==> src/rtl/hostif_mbx_slave.sv <==
// rtl/hostif_mbx_slave.sv - Avalon-MM host register slave with event interrupts and fabric-to-host mailbox
module hostif_mbx_slave #(
    parameter int          MBX_DEPTH = 8,
    parameter logic [31:0] ID_VALUE  = 32'h504C4D42
) (
    input  logic        clk100_clk,
    input  logic        reset_clk100_reset_n,
    input  logic [17:0] s0_address,
    input  logic        s0_read,
    input  logic        s0_write,
    input  logic [31:0] s0_writedata,
    input  logic [3:0]  s0_byteenable,
    input  logic        s0_burstcount,
    input  logic        s0_debugaccess,
    output logic [31:0] s0_readdata,
    output logic        s0_readdatavalid,
    output logic        s0_waitrequest,
    input  logic        mbx_valid,
    input  logic [31:0] mbx_data,
    output logic        mbx_full,
    input  logic [3:0]  evt_i,
    output logic        irq_o
);

    localparam int AW = $clog2(MBX_DEPTH);
    localparam int CW = AW + 1;

    logic [31:0]   mem [MBX_DEPTH];
    logic [AW-1:0] wr_ptr, rd_ptr;
    logic [CW-1:0] count;
    logic [3:0]    evt_q, pend;
    logic [4:0]    irq_en;
    logic [31:0]   scratch;
    logic          ovf, udf;

    logic          sel_ok, wr_en, rd_mbx, mbx_empty, push, pop;
    logic [2:0]    idx;
    logic [31:0]   rdata;
    logic [3:0]    pend_clr;
    logic [1:0]    stat_clr;
    logic          unused_ok;

    assign unused_ok      = ^{s0_burstcount, s0_debugaccess, s0_address[1:0]};
    assign s0_waitrequest = 1'b0;

    assign sel_ok    = (s0_address[17:5] == 13'd0);
    assign idx       = s0_address[4:2];
    // A simultaneous read wins, so the write is suppressed entirely.
    assign wr_en     = s0_write & ~s0_read & sel_ok;
    assign rd_mbx    = s0_read & sel_ok & (idx == 3'd3);
    assign mbx_full  = (count == CW'(MBX_DEPTH));
    assign mbx_empty = (count == '0);
    // Full is judged before any same-cycle pop, so a push into a full mailbox is dropped.
    assign push      = mbx_valid & ~mbx_full;
    assign pop       = rd_mbx & ~mbx_empty;

    always_comb begin
        pend_clr = 4'd0;
        stat_clr = 2'd0;
        if (wr_en && idx == 3'd1) pend_clr = s0_writedata[3:0];
        if (wr_en && idx == 3'd4) stat_clr = s0_writedata[9:8];
    end

    always_comb begin
        rdata = 32'd0;
        if (sel_ok) begin
            case (idx)
                3'd0:    rdata = ID_VALUE;
                3'd1:    rdata = {27'd0, ~mbx_empty, pend};
                3'd2:    rdata = {27'd0, irq_en};
                3'd3:    rdata = mbx_empty ? 32'd0 : mem[rd_ptr];
                3'd4:    rdata = {22'd0, udf, ovf, 3'd0, 5'(count)};
                3'd5:    rdata = scratch;
                default: rdata = 32'd0;
            endcase
        end
    end

    always_ff @(posedge clk100_clk) begin
        if (push) mem[wr_ptr] <= mbx_data;
    end

    always_ff @(posedge clk100_clk) begin
        if (!reset_clk100_reset_n) begin
            wr_ptr           <= '0;
            rd_ptr           <= '0;
            count            <= '0;
            evt_q            <= 4'd0;
            pend             <= 4'd0;
            irq_en           <= 5'd0;
            scratch          <= 32'd0;
            ovf              <= 1'b0;
            udf              <= 1'b0;
            irq_o            <= 1'b0;
            s0_readdata      <= 32'd0;
            s0_readdatavalid <= 1'b0;
        end else begin
            s0_readdatavalid <= s0_read;
            s0_readdata      <= s0_read ? rdata : 32'd0;

            if (push) wr_ptr <= wr_ptr + AW'(1);
            if (pop)  rd_ptr <= rd_ptr + AW'(1);
            count <= count + CW'(push) - CW'(pop);

            evt_q <= evt_i;
            pend  <= (pend & ~pend_clr) | (evt_i & ~evt_q);
            ovf   <= (ovf & ~stat_clr[0]) | (mbx_valid & mbx_full);
            udf   <= (udf & ~stat_clr[1]) | (rd_mbx & mbx_empty);
            irq_o <= |({~mbx_empty, pend} & irq_en);

            if (wr_en && idx == 3'd2) irq_en <= s0_writedata[4:0];
            if (wr_en && idx == 3'd5) begin
                for (int b = 0; b < 4; b++) begin
                    if (s0_byteenable[b]) scratch[8*b +: 8] <= s0_writedata[8*b +: 8];
                end
            end
        end
    end

endmodule

==> config.mk <==
export PLATFORM = asap7
export DESIGN_NAME = hostif_mbx_slave
export DESIGN_NICKNAME = d
export VERILOG_FILES = /design/src/rtl/hostif_mbx_slave.sv
export SDC_FILE = /design/constraint.sdc
export NUM_CORES = 1
export LEC_CHECK = 0
export ABC_AREA = 1
export BUFFER_PORTS_ARGS = -buffer_cell BUFx3_ASAP7_75t_R
export CAP_MARGIN = 20
export CORE_UTILIZATION = 60
export CORNER = BC
export DETAILED_ROUTE_END_ITERATION = 10
export GPL_TIMING_DRIVEN = 0
export PLACE_DENSITY = 0.81
export SLEW_MARGIN = 0
export SYNTH_ARGS = -nofsm -noshare
export SYNTH_HDL_FRONTEND = slang
export SYNTH_SLANG_ARGS = --single-unit
export TNS_END_PERCENT = 50
==> constraint.sdc <==
# times in ps, capacitances in fF
create_clock -name clk100_clk -period 320 [get_ports clk100_clk]
set_input_delay 16 -clock clk100_clk [delete_from_list [all_inputs] [get_ports clk100_clk]]
set_output_delay 16 -clock clk100_clk [all_outputs]
set_load 5 [all_outputs]
== Word-level counts from Yosys, hierarchy flattened ==
Memory sizes are Yosys's and may differ from the RTL's. A register that Yosys moved wholly into a read port is not among the register bits.
Cells that the tools add are included.

* Register bits after elaboration: 91
* RAM bits: 256
* Bits of input ports: 97
* Output and inout bits: 36
* Logic and storage cells: 70
* Memories: 1

{| class="wikitable"
|+ Memory list
! memory !! depth !! bits a word !! read ports !! clocked after Yosys merged registers in !! write ports !! RTL line !! RTL
|-
| mem || 8 || 32 || 1 || 1 || 1 || 28 || <nowiki>logic [31:0] mem [MBX_DEPTH];</nowiki>
|}

* $add $sub $neg: 4
* Equality and inequality tests: 6
* Muxes and demuxes: 8
* Bitwise logic cells: 23
* Reductions and logical operators: 13

{| class="wikitable"
|+ Operators with widths
! cell !! count
|-
| $pmux W32 S6 || 1
|-
| $mux W32 || 1
|-
| $logic_not A13 Y1 || 1
|-
| $and A1 B1 Y1 || 10
|-
| $and A4 B4 Y4 || 2
|-
| $not A4 Y4 || 2
|-
| $reduce_and A2 Y1 || 4
|-
| $add A3 B1 Y3 const B || 2
|-
| $eq A3 B2 Y1 const B || 2
|-
| $eq A3 B3 Y1 const B || 2
|-
| $mux W3 || 2
|-
| $and A5 B5 Y5 || 1
|-
| $not A1 Y1 || 5
|-
| $reduce_or A5 Y1 || 1
|-
| $add A4 B1 Y4 || 1
|-
| $eq A4 B4 Y1 const B || 1
|-
| $logic_and A1 B1 Y1 || 4
|-
| $logic_not A4 Y1 || 1
|-
| $mux W4 || 1
|-
| $or A4 B4 Y4 || 1
|-
| $sub A4 B1 Y4 || 1
|-
| $eq A3 B1 Y1 const B || 1
|-
| $logic_not A3 Y1 || 1
|-
| $reduce_and A3 Y1 || 1
|-
| 3 further kinds || 5
|}

== Longest topological paths before layout ==
Gate-level depths: netlist of the first run.

* Depth in word-level cells: 8
* Depth in mapped cells: 13
* Mapped depth without buffers: 12

== Least setup slack after synthesis of the first run ==
No wires, ideal clock.

* Path type: register to register
* From: register count[1]
* To: register count[1]
* Setup time: 15.0 ps
* Arrival time: 240.9 ps
* Required time: 305.0 ps
* Setup slack: 64.0 ps
* Stages on the path, launching flop included: 12
* Buffers on the path: 0
* Clock period less this slack: 256.0 ps
* Path through: DFFHQNx1 > AND2x2 > NAND3x1 > AND2x2 > INVx2 > NOR2x1 > NAND2x1 > NAND2x1 > AND2x2 > INVx1 > FAx1 > AND2x2

* Cells in the longest elaborated chain, start to end: 5
* Elaborated cells on any way between the ends: 8
* Classes of those cells: add/sub (2); eq/ne (1); bitwise (4); reduce/logical (1)

{| class="wikitable"
|+ RTL lines
! element !! RTL line !! RTL
|-
| start: declaration || 30 || <nowiki>logic [CW-1:0] count;</nowiki>
|-
| start signal: assignment || 103 || <nowiki>count <= count + CW'(push) - CW'(pop);</nowiki>
|-
| $eq A4 B4 Y1 || 51 || <nowiki>assign mbx_full = (count == CW'(MBX_DEPTH));</nowiki>
|-
| $not A1 Y1 || 54 || <nowiki>assign push = mbx_valid & ~mbx_full;</nowiki>
|-
| $and A1 B1 Y1 || 54 ||
|-
| $add A4 B1 Y4 || 103 ||
|-
| $sub A4 B1 Y4 (*) || 103 ||
|}

Every way passes the cells marked *; elsewhere a longest branch is shown, timed or not.
A chain may end at the register's enable or synchronous reset.

== Worst setup path after layout of the first run ==
Ends and elaborated chain as after synthesis.

==> reports/results.tsv, run 1 <==
metric	value	unit
ys_top_cells_by_area	DFFHQNx1 45%, AO21x1 14%, OA21x2 12%, NAND2x1 11%, AOI21x1 4.1%	
synth_cell_types	35	
start_util	60.3	%
maxSlewViolCount	0	
setup_viol	0	
dpl.hpwl	3.79	mm
clkSlewWorstSetupHoldPaths	12	ps
ys_warn_count	1	
ir_drop	5.68	mV
min_path_type	primary input to flip-flop	
required	388	ps
min_period_over_period	86.4	%
grt_pass1_wl	9.05	mm
critPathKind	flip-flop to flip-flop	
synth_top_area_cell	DFFHQNx1	
core	379	sq um
design_area	282	sq um
drtIter0Drc	317	
area_growth	23.2	%
die_x	21.5	um
syn_avg_cell_area	0.131	sq um
ys_ff_latch	350	
ant_nets	0	
end_kind	flip-flop	
drt_pass1_iterations	4	
ys.flop_type	DFFHQNx1	
io_buffers	126	
diodes	0	
crit_path_start_kind	flip-flop	
grt_max_degree	13	
synth_top_area_share	44.6	%
syn_inst	1746	
fillers	1770	
hold_viol	0	
place_area	244	sq um
vias	18100	
critPathMaxFanout	6	
finalNetCount	2389	
status	complete, no violations	
async_reset_ff_share	0	%
drt-total-wl	5.98	mm
rsz0062_at_grt	no	
slew-limit-headroom	79.5	%
grt-ovfl-total	0	
design.portCount	133	
clock_skew	5.45	ps
gp_congestion	0.599	
viasPerCell	7.37	
netlist_area	229	sq um
root_buffer	BUFx4	
cts.sinks	350	
grt_pass1_vias	17200	
clockBufferDepth	3	
cp.arrival	345	ps
power.density	19000	mW/mm^2
cts_setup_buffers	0	
max_slew.worst_pin.slew	65.6	ps
dieArea	463	sq um
num_rows	72	
period_needed	277	ps
chipHeight	21.5	um
insertion_delay	76	ps
maxCapViolCount	0	
post_drt_wl_per_cell	2.43	um
tns	0	ps
drive_gt1_share	43.1	%
cts_tree	done	
pre_cts_slack	42.1	ps
r2r_slack	43	ps
ys_seq_area_share	44.6	%
cts_max_level	2	
syn_nets	1844	
max_freq	3.61	GHz
p_leak	0.192	uW
grt_use_total	15.6	%
setup_ws	43.4	ps
cts_buffers	40	
drcViolationCount	0	
layout make-up:
type | count | area [sq um] | share of cell area [%]
multi-input cells | 1131 | 108 | 38.5
flip-flops and latches | 350 | 102 | 36.2
repair buffers | 503 | 38.5 | 13.7
plain buffers | 123 | 12.0 | 4.25
clock buffers | 71 | 10.4 | 3.68
inverters | 141 | 6.23 | 2.21
well taps | 144 | 4.20 | 1.49
tie cells | 1 | 0.0437 | 0.0155
final timing paths:
kind,from,to,cells past startpoint
setup / recovery,count[1],count[1],11
hold / removal,mbx_valid,wr_ptr[0],7
setup reg to reg,count[1],count[1],11
hold reg to reg,rd_ptr[2],flip-flop,1
per-stage QoR:
step	cells	hold slack [ps]	utilization (%)	total power [uW]
after floorplan	1746	17.5	-	3700
after global placement	2016	29.3	64.4	3840
after detailed placement	2016	29.3	64.4	3860
after CTS	2463	0.0808	74.3	5330
after global routing	2464	0.124	74.3	5470
final	2464	3.64	74.3	5360
routing by layer:
metal  up-vias  routed length, um  GRT usage, %
M7           -                  0             0
M6           0                  0             0
M5           2                186          3.38
M4         202                742          3.34
M3        1435               3080          34.9
M2        9621               1970          34.0
M1        6888                  -             -
synth_stat cells, types with 6 or more instances:
cell type	instances
BUFx2	72
AND2x2	16
NAND2x2	7
BUFx6f	17
NAND2x1	300
AO21x1	363
AOI21x1	81
INVx1	139
BUFx12f	6
OA21x2	269
BUFx3	19
AND3x1	8
DFFHQNx1	350
OAI21x1	38
BUFx4f	6
NOR2x1	22
cells in the final DEF (no fill, tap or decap), types with 37 or more instances in the layout:
cell / count
AO21x1: 363
AOI21x1: 81
BUFx2: 464
BUFx3: 145
BUFx8: 37
DFFHQNx1: 350
INVx1: 139
NAND2x1: 300
OA21x2: 269
OAI21x1: 38
repair_timing:
item	in CTS	in global routing
hold buffers	376	1
resized for setup	0	0
hold endpoints to repair	320	1
worst max-delay path, stage by stage, from the launching register on:
cell and delay [ps]:
DFFHQNx1 51, AND2x2 28, NAND3x1 15, AND2x2 25, INVx2 15, NOR2x1 18, NAND2x1 18, NAND2x1 12
AND2x2 19, INVx1 11, FAx1 36, AND2x2 18
logic make-up after synthesis:
kind of cell,count (synthesis),share of synthesized area (%)
flip-flops,350,44.6
buffers and inverters,264,7.96
XOR/XNOR,2,0.140
AO/OA/AOI/OAI,763,32.8
AND/OR/NAND/NOR,365,14.4
other,1,0.0191
adder cells (fa/ha/maj),1,0.0893
report_power, final:
group,switching (uW),internal (uW)
combinational,515,859
clock,598,795
sequential,264,2320
total,1380,3980
registers in the layout, indices dropped and copies added (netlist names), named ones only:
signal and flops:
irq_o 1, count 4, pend 4, mem 256
wr_ptr 3, udf 1, scratch 32, s0_readdatavalid 1
rd_ptr 3, ovf 1, evt_q 4, s0_readdata 32
irq_en 5
Power figures use the tool's default switching activity.
==> inputs of run 2 (changes only) <==
Settings changed: ABC_AREA 1 to not set.
==> reports/results.tsv, run 2 <==
metric	value	unit
yosysMostFrequentCell	DFFHQNx1	
drcViolationCount	0	
grt_pass1_wl	9.24	mm
period_needed	281	ps
grt_use_total	15.6	%
crit_path_start_kind	flip-flop	
ys_ff_latch	350	
cts_max_level	2	
synth_top_area_cell	DFFHQNx1	
status	complete, no violations	
ir_drop	5.51	mV
maxSlewViolCount	0	
hold_viol	0	
synth_cell_types	38	
clock_skew	5.46	ps
drt-m2-wl	2.07	mm
ys.flop_type	DFFHQNx1	
max_slew.worst_pin.slew	55.7	ps
min_path_type	primary input to flip-flop	
netlist_area	233	sq um
diodes	0	
power.total	5690	uW
syn_inst	1816	
max_freq	3.57	GHz
fillers	1822	
cts.sinks	350	
min_period_over_period	87.7	%
slew-limit-headroom	82.6	%
gp_congestion	0.615	
ys_seq_area_share	43.9	%
rsz0062_at_grt	no	
required	390	ps
design_area	281	sq um
syn_avg_cell_area	0.128	sq um
io_buffers	105	
dr_wl_m3	3.05	mm
viasPerCell	7.48	
chipHeight	21.7	um
ys_warn_count	1	
vias	18500	
design.portCount	133	
regMostFlops	mem	
post_drt_wl_per_cell	2.51	um
dpl.hpwl	3.98	mm
drt-total-wl	6.22	mm
drtIter0Drc	388	
layout_common_cells	474 x BUFx2, 350 x DFFHQNx1, 261 x NAND2x1, 189 x NOR2x1, 183 x INVx1	
setup_viol	0	
insertion_delay	77	ps
finalNetCount	2406	
synth_top_area_share	43.9	%
synth_commonest_cells	350 x DFFHQNx1, 261 x NAND2x1, 189 x NOR2x1	
tns	0	ps
grt-ovfl-total	0	
place_area	246	sq um
async_reset_ff_share	0	%
core	382	sq um
final_common_cell	BUFx2	
wl_m4	896	um
num_rows	72	
die_x	21.7	um
dieArea	470	sq um
end_kind	flip-flop	
drive_gt1_share	42.6	%
cts_setup_buffers	0	
clockBufferDepth	3	
start_util	60.9	%
root_buffer	BUFx4	
clkSlewWorstSetupHoldPaths	13	ps
critPathKind	flip-flop to flip-flop	
largest_register_ffs	256	
maxCapViolCount	0	
cts_tree	done	
critPathMaxFanout	7	
area_growth	20.7	%
grt_pass1_vias	16800	
reg_top3	mem: 256 flops, s0_readdata: 32 flops, scratch: 32 flops	
syn_nets	1914	
ys_top_cells_by_area	DFFHQNx1 44%, NAND2x1 9.8%, OA211x2 8.4%, NOR2x1 7.1%, AO21x1 6.7%	
drt_pass1_iterations	4	
cp.arrival	351	ps
grt_max_degree	13	
ant_nets	0	
power.density	20300	mW/mm^2
p_leak	0.190	uW
cts_buffers	40	
==> run 2: cell count changes in the layout (fill, tap and decap cells not counted), moves of 18 or more <==
cell,delta
AO21x1,-185
OA21x2,-168
NOR2x1,+167
OA211x2,+165
AOI21x1,-78
OR3x1,+73
INVx1,+44
NAND2x1,-39
AND3x1,+26
BUFx3,-18
==> run 2: final cells by class <==
cell class                 instances  area [sq um]  share of cell area [%]
sequential                       350           102                    36.4
clock inverter                     3         0.219                  0.0779
inverter                         184          8.06                    2.87
tie                                1        0.0437                  0.0156
timing repair buffer             450          34.3                    12.2
buffer                           161          14.2                    5.05
multi-input combinational       1120           108                    38.5
clock buffer                      66          9.46                    3.37
tap                              144          4.20                    1.50
==> run 2: metrics by stage <==
| stage | std cells | utilization, % | hold slack (ps) | setup slack (ps) |
|---|---|---|---|---|
| after global placement | 2065 | 64.4 | 29.9 | 37.7 |
| after floorplan | 1816 | - | 18.7 | 47.4 |
| after global routing | 2479 | 73.5 | 0.638 | 33.8 |
| final | 2479 | 73.5 | 4.55 | 39.5 |
| after detailed placement | 2065 | 64.4 | 29.8 | 35.0 |
| after CTS | 2479 | 73.5 | 1.50 | 40.4 |
==> run 2: final timing paths <==
| path | from | end | slack, ps | depth (start not counted) |
|---|---|---|---|---|
| setup / recovery | count[3] | count[2] | 39 | 10 |
| setup reg to reg | count[3] | count[2] | 39 | 10 |
| hold / removal | mbx_valid | wr_ptr[0] | 5 | 5 |
| hold reg to reg | evt_q[3] | pend[3] | 34 | 1 |
==> run 2: timing repair <==
item	CTS	global route
hold buffers	345	0
gates resized for setup	0	0
endpoints found under the hold margin	317	0
==> run 2: layer usage <==
metal | global-route usage [%] | vias up | part of all wire, %
M2 | 35.5 | 9944 | 33
M3 | 32.9 | 1463 | 49
M7 | 0 | - | 0
M1 | - | 6957 | -
M4 | 3.77 | 164 | 14
M5 | 3.59 | 4 | 3.2
M6 | 0 | 0 | 0.048
==> run 2: logic make-up after synthesis <==
family                     count (synthesis)  synth area share [%]
xor gates and xnor gates                  10                 0.690
DFF                                      350                  43.9
other                                      1                0.0188
buffers and inverters                    345                  9.57
adders and majority gates                  1                0.0878
AOI/OAI and AO/OA                        504                  22.7
and+or+nand+nor                          605                  23.1
==> run 2: critical path, stage by stage (launching register included) <==
cell and delay [ps]:
DFFHQNx1 35, BUFx2 23, AND4x1 21, OR4x1 33, OR3x1 36, XNOR2x2 24, OR2x2 18, FAx1 19
XNOR2x2 29, XNOR2x2 20, AND2x2 14
==> run 2: report_power, final <==
part	leakage, uW	internal, uW	switching [uW]
logic	0.131	963	635
registers	0.0512	2440	337
clock network	0.00800	726	595
==> inputs of run 3 (changes only) <==
Settings changed: BUFFER_PORTS_ARGS -buffer_cell BUFx3_ASAP7_75t_R to -buffer_cell BUFx2_ASAP7_75t_R, CELL_PAD_IN_SITES_DETAIL_PLACEMENT set to 1, CELL_PAD_IN_SITES_GLOBAL_PLACEMENT set to 2, CORE_UTILIZATION 60 to 43, PLACE_DENSITY 0.81 to not set, PLACE_DENSITY_LB_ADDON set to 0.1.
Clock period 320 ps to 330 ps, I/O delays scaled along.
==> reports/results.tsv, run 3 (synthesized netlist as in run 2, its figures left out) <==
metric	value	unit
cts_buffers	20	
reg_top3	mem: 256 flops, s0_readdata: 32 flops, scratch: 32 flops	
core	533	sq um
power_switching	1530	uW
tns	0	ps
drtIter0Drc	289	
dr_wl_m3	3.38	mm
regArea	102	sq um
largest_register_ffs	256	
maxUsedRoutingLayer	M5	
chipHeight	25.3	um
area_growth	18.2	%
grt_use_total	12.7	%
diodes	0	
maxSlewViolCount	0	
hold_ws	2.73	ps
max_slew.worst_pin.slew	60.0	ps
gp_congestion	0.594	
sequentialPowerShare	48.6	%
start_util	43.6	%
swShare	27.7	%
cts_max_level	1	
min_period_over_period	85.0	%
clockBufferDepth	3	
rsz0062_at_grt	no	
viasPerCell	7.41	
drive_gt1_share	40.1	%
power.density	20100	mW/mm^2
setup_ws	49.6	ps
internal_power	3990	uW
drt-total-wl	6.88	mm
drt-m2-wl	2.84	mm
io_buffers	105	
wl_m4	538	um
period_needed	280	ps
drcViolationCount	0	
final_common_cell	BUFx2	
cp.arrival	342	ps
ant_nets	0	
drt_pass1_iterations	4	
ir_drop	4.98	mV
cts_tree	done	
power.total	5520	uW
layout_common_cells	503 x BUFx2, 350 x DFFHQNx1, 261 x NAND2x1, 189 x NOR2x1, 183 x INVx1	
dpl.hpwl	4.67	mm
maxCapViolCount	0	
p_leak	0.185	uW
finalNetCount	2322	
grt_pass1_vias	16700	
setup_viol	0	
dieArea	638	sq um
pre_cts_slack	43.5	ps
required	392	ps
grt_pass1_wl	9.98	mm
critPathMaxFanout	9	
num_rows	85	
root_buffer	BUFx8	
max_freq	3.57	GHz
r2r_slack	50	ps
comb_power_share	27.3	%
cts_setup_buffers	0	
status	complete, no violations	
critPathKind	flip-flop to flip-flop	
post_drt_wl_per_cell	2.86	um
regMostFlops	mem	
slew-limit-headroom	81.2	%
design.portCount	133	
insertion_delay	71	ps
multi_input_area	108	sq um
grt_max_degree	26	
clkSlewWorstSetupHoldPaths	24	ps
end_kind	flip-flop	
clock_skew	7.62	ps
min_path_type	primary input to flip-flop	
cts.sinks	350	
hold_viol	0	
crit_path_start_kind	flip-flop	
fillers	3691	
clock_power_share	24.1	%
post-route-util	51.6	%
vias	17800	
grt-ovfl-total	0	
die_x	25.3	um
## run 3: cell types whose count changed in the layout (fill, tap and decap cells not counted)
cell,change
BUFx4f,-6
BUFx3,-105
CKINVDCx8,+1
INVx5,+1
BUFx8,-33
BUFx12,+1
BUFx2,+29
BUFx16f,+18
BUFx24,+2
BUFx4,-5
## run 3: critical path, stage by stage (launching register included)
cell and delay [ps]:
DFFHQNx1 38, BUFx6f 19, AND4x1 22, OR4x1 33
OR3x1 37, XNOR2x2 24, OR2x2 18, FAx1 19
XNOR2x2 29, XNOR2x2 20, AND2x2 14
## run 3: layout make-up
| cell class | instances | area share, % |
|---|---|---|
| clock buffer | 31 | 3.09 |
| buffer | 161 | 5.16 |
| sequential | 350 | 37.1 |
| inverter | 184 | 2.93 |
| tap | 170 | 1.80 |
| tie | 1 | 0.0159 |
| clock inverter | 5 | 0.233 |
| timing repair buffer | 386 | 10.2 |
| multi-input combinational | 1120 | 39.4 |
## run 3: path summary, 6_finish.rpt
path,from,end,cells past startpoint
setup / recovery,count[2],count[2],10
hold / removal,mbx_data[9],mem[7][9],5
setup reg to reg,count[2],count[2],10
hold reg to reg,mem[3][2],mem[3][2],1
## run 3: power groups by stage
stage,sequential (uW),combinational [uW],clock (uW)
after global placement,2740,1370,0
final,2680,1510,1330
after CTS,2680,1500,1340
after global routing,2700,1580,1380
after detailed placement,2740,1390,0
after floorplan,2710,1240,0
## run 3: stage by stage
| stage | cell area [sq um] | std cells |
|---|---|---|
| 2_1_floorplan | 233 | 1816 |
| 3_3_place_gp | 245 | 2091 |
| 3_5_place_dp | 245 | 2091 |
| 4_1_cts | 275 | 2408 |
| 5_1_grt | 275 | 2408 |
| 6_report | 275 | 2408 |
## run 3: what timing repair did
item / in CTS / in global routing
hold buffers: 281 / 0
hold endpoints to repair: 310 / 0
gates resized for setup: 0 / 0
## run 3: layer usage
metal / up-vias / global-route usage, %
M1: 6776 / -
M2: 10100 / 30.5
M3: 841 / 27.0
M4: 97 / 2.52
M5: 0 / 1.39
M6: 0 / 0
M7: - / 0
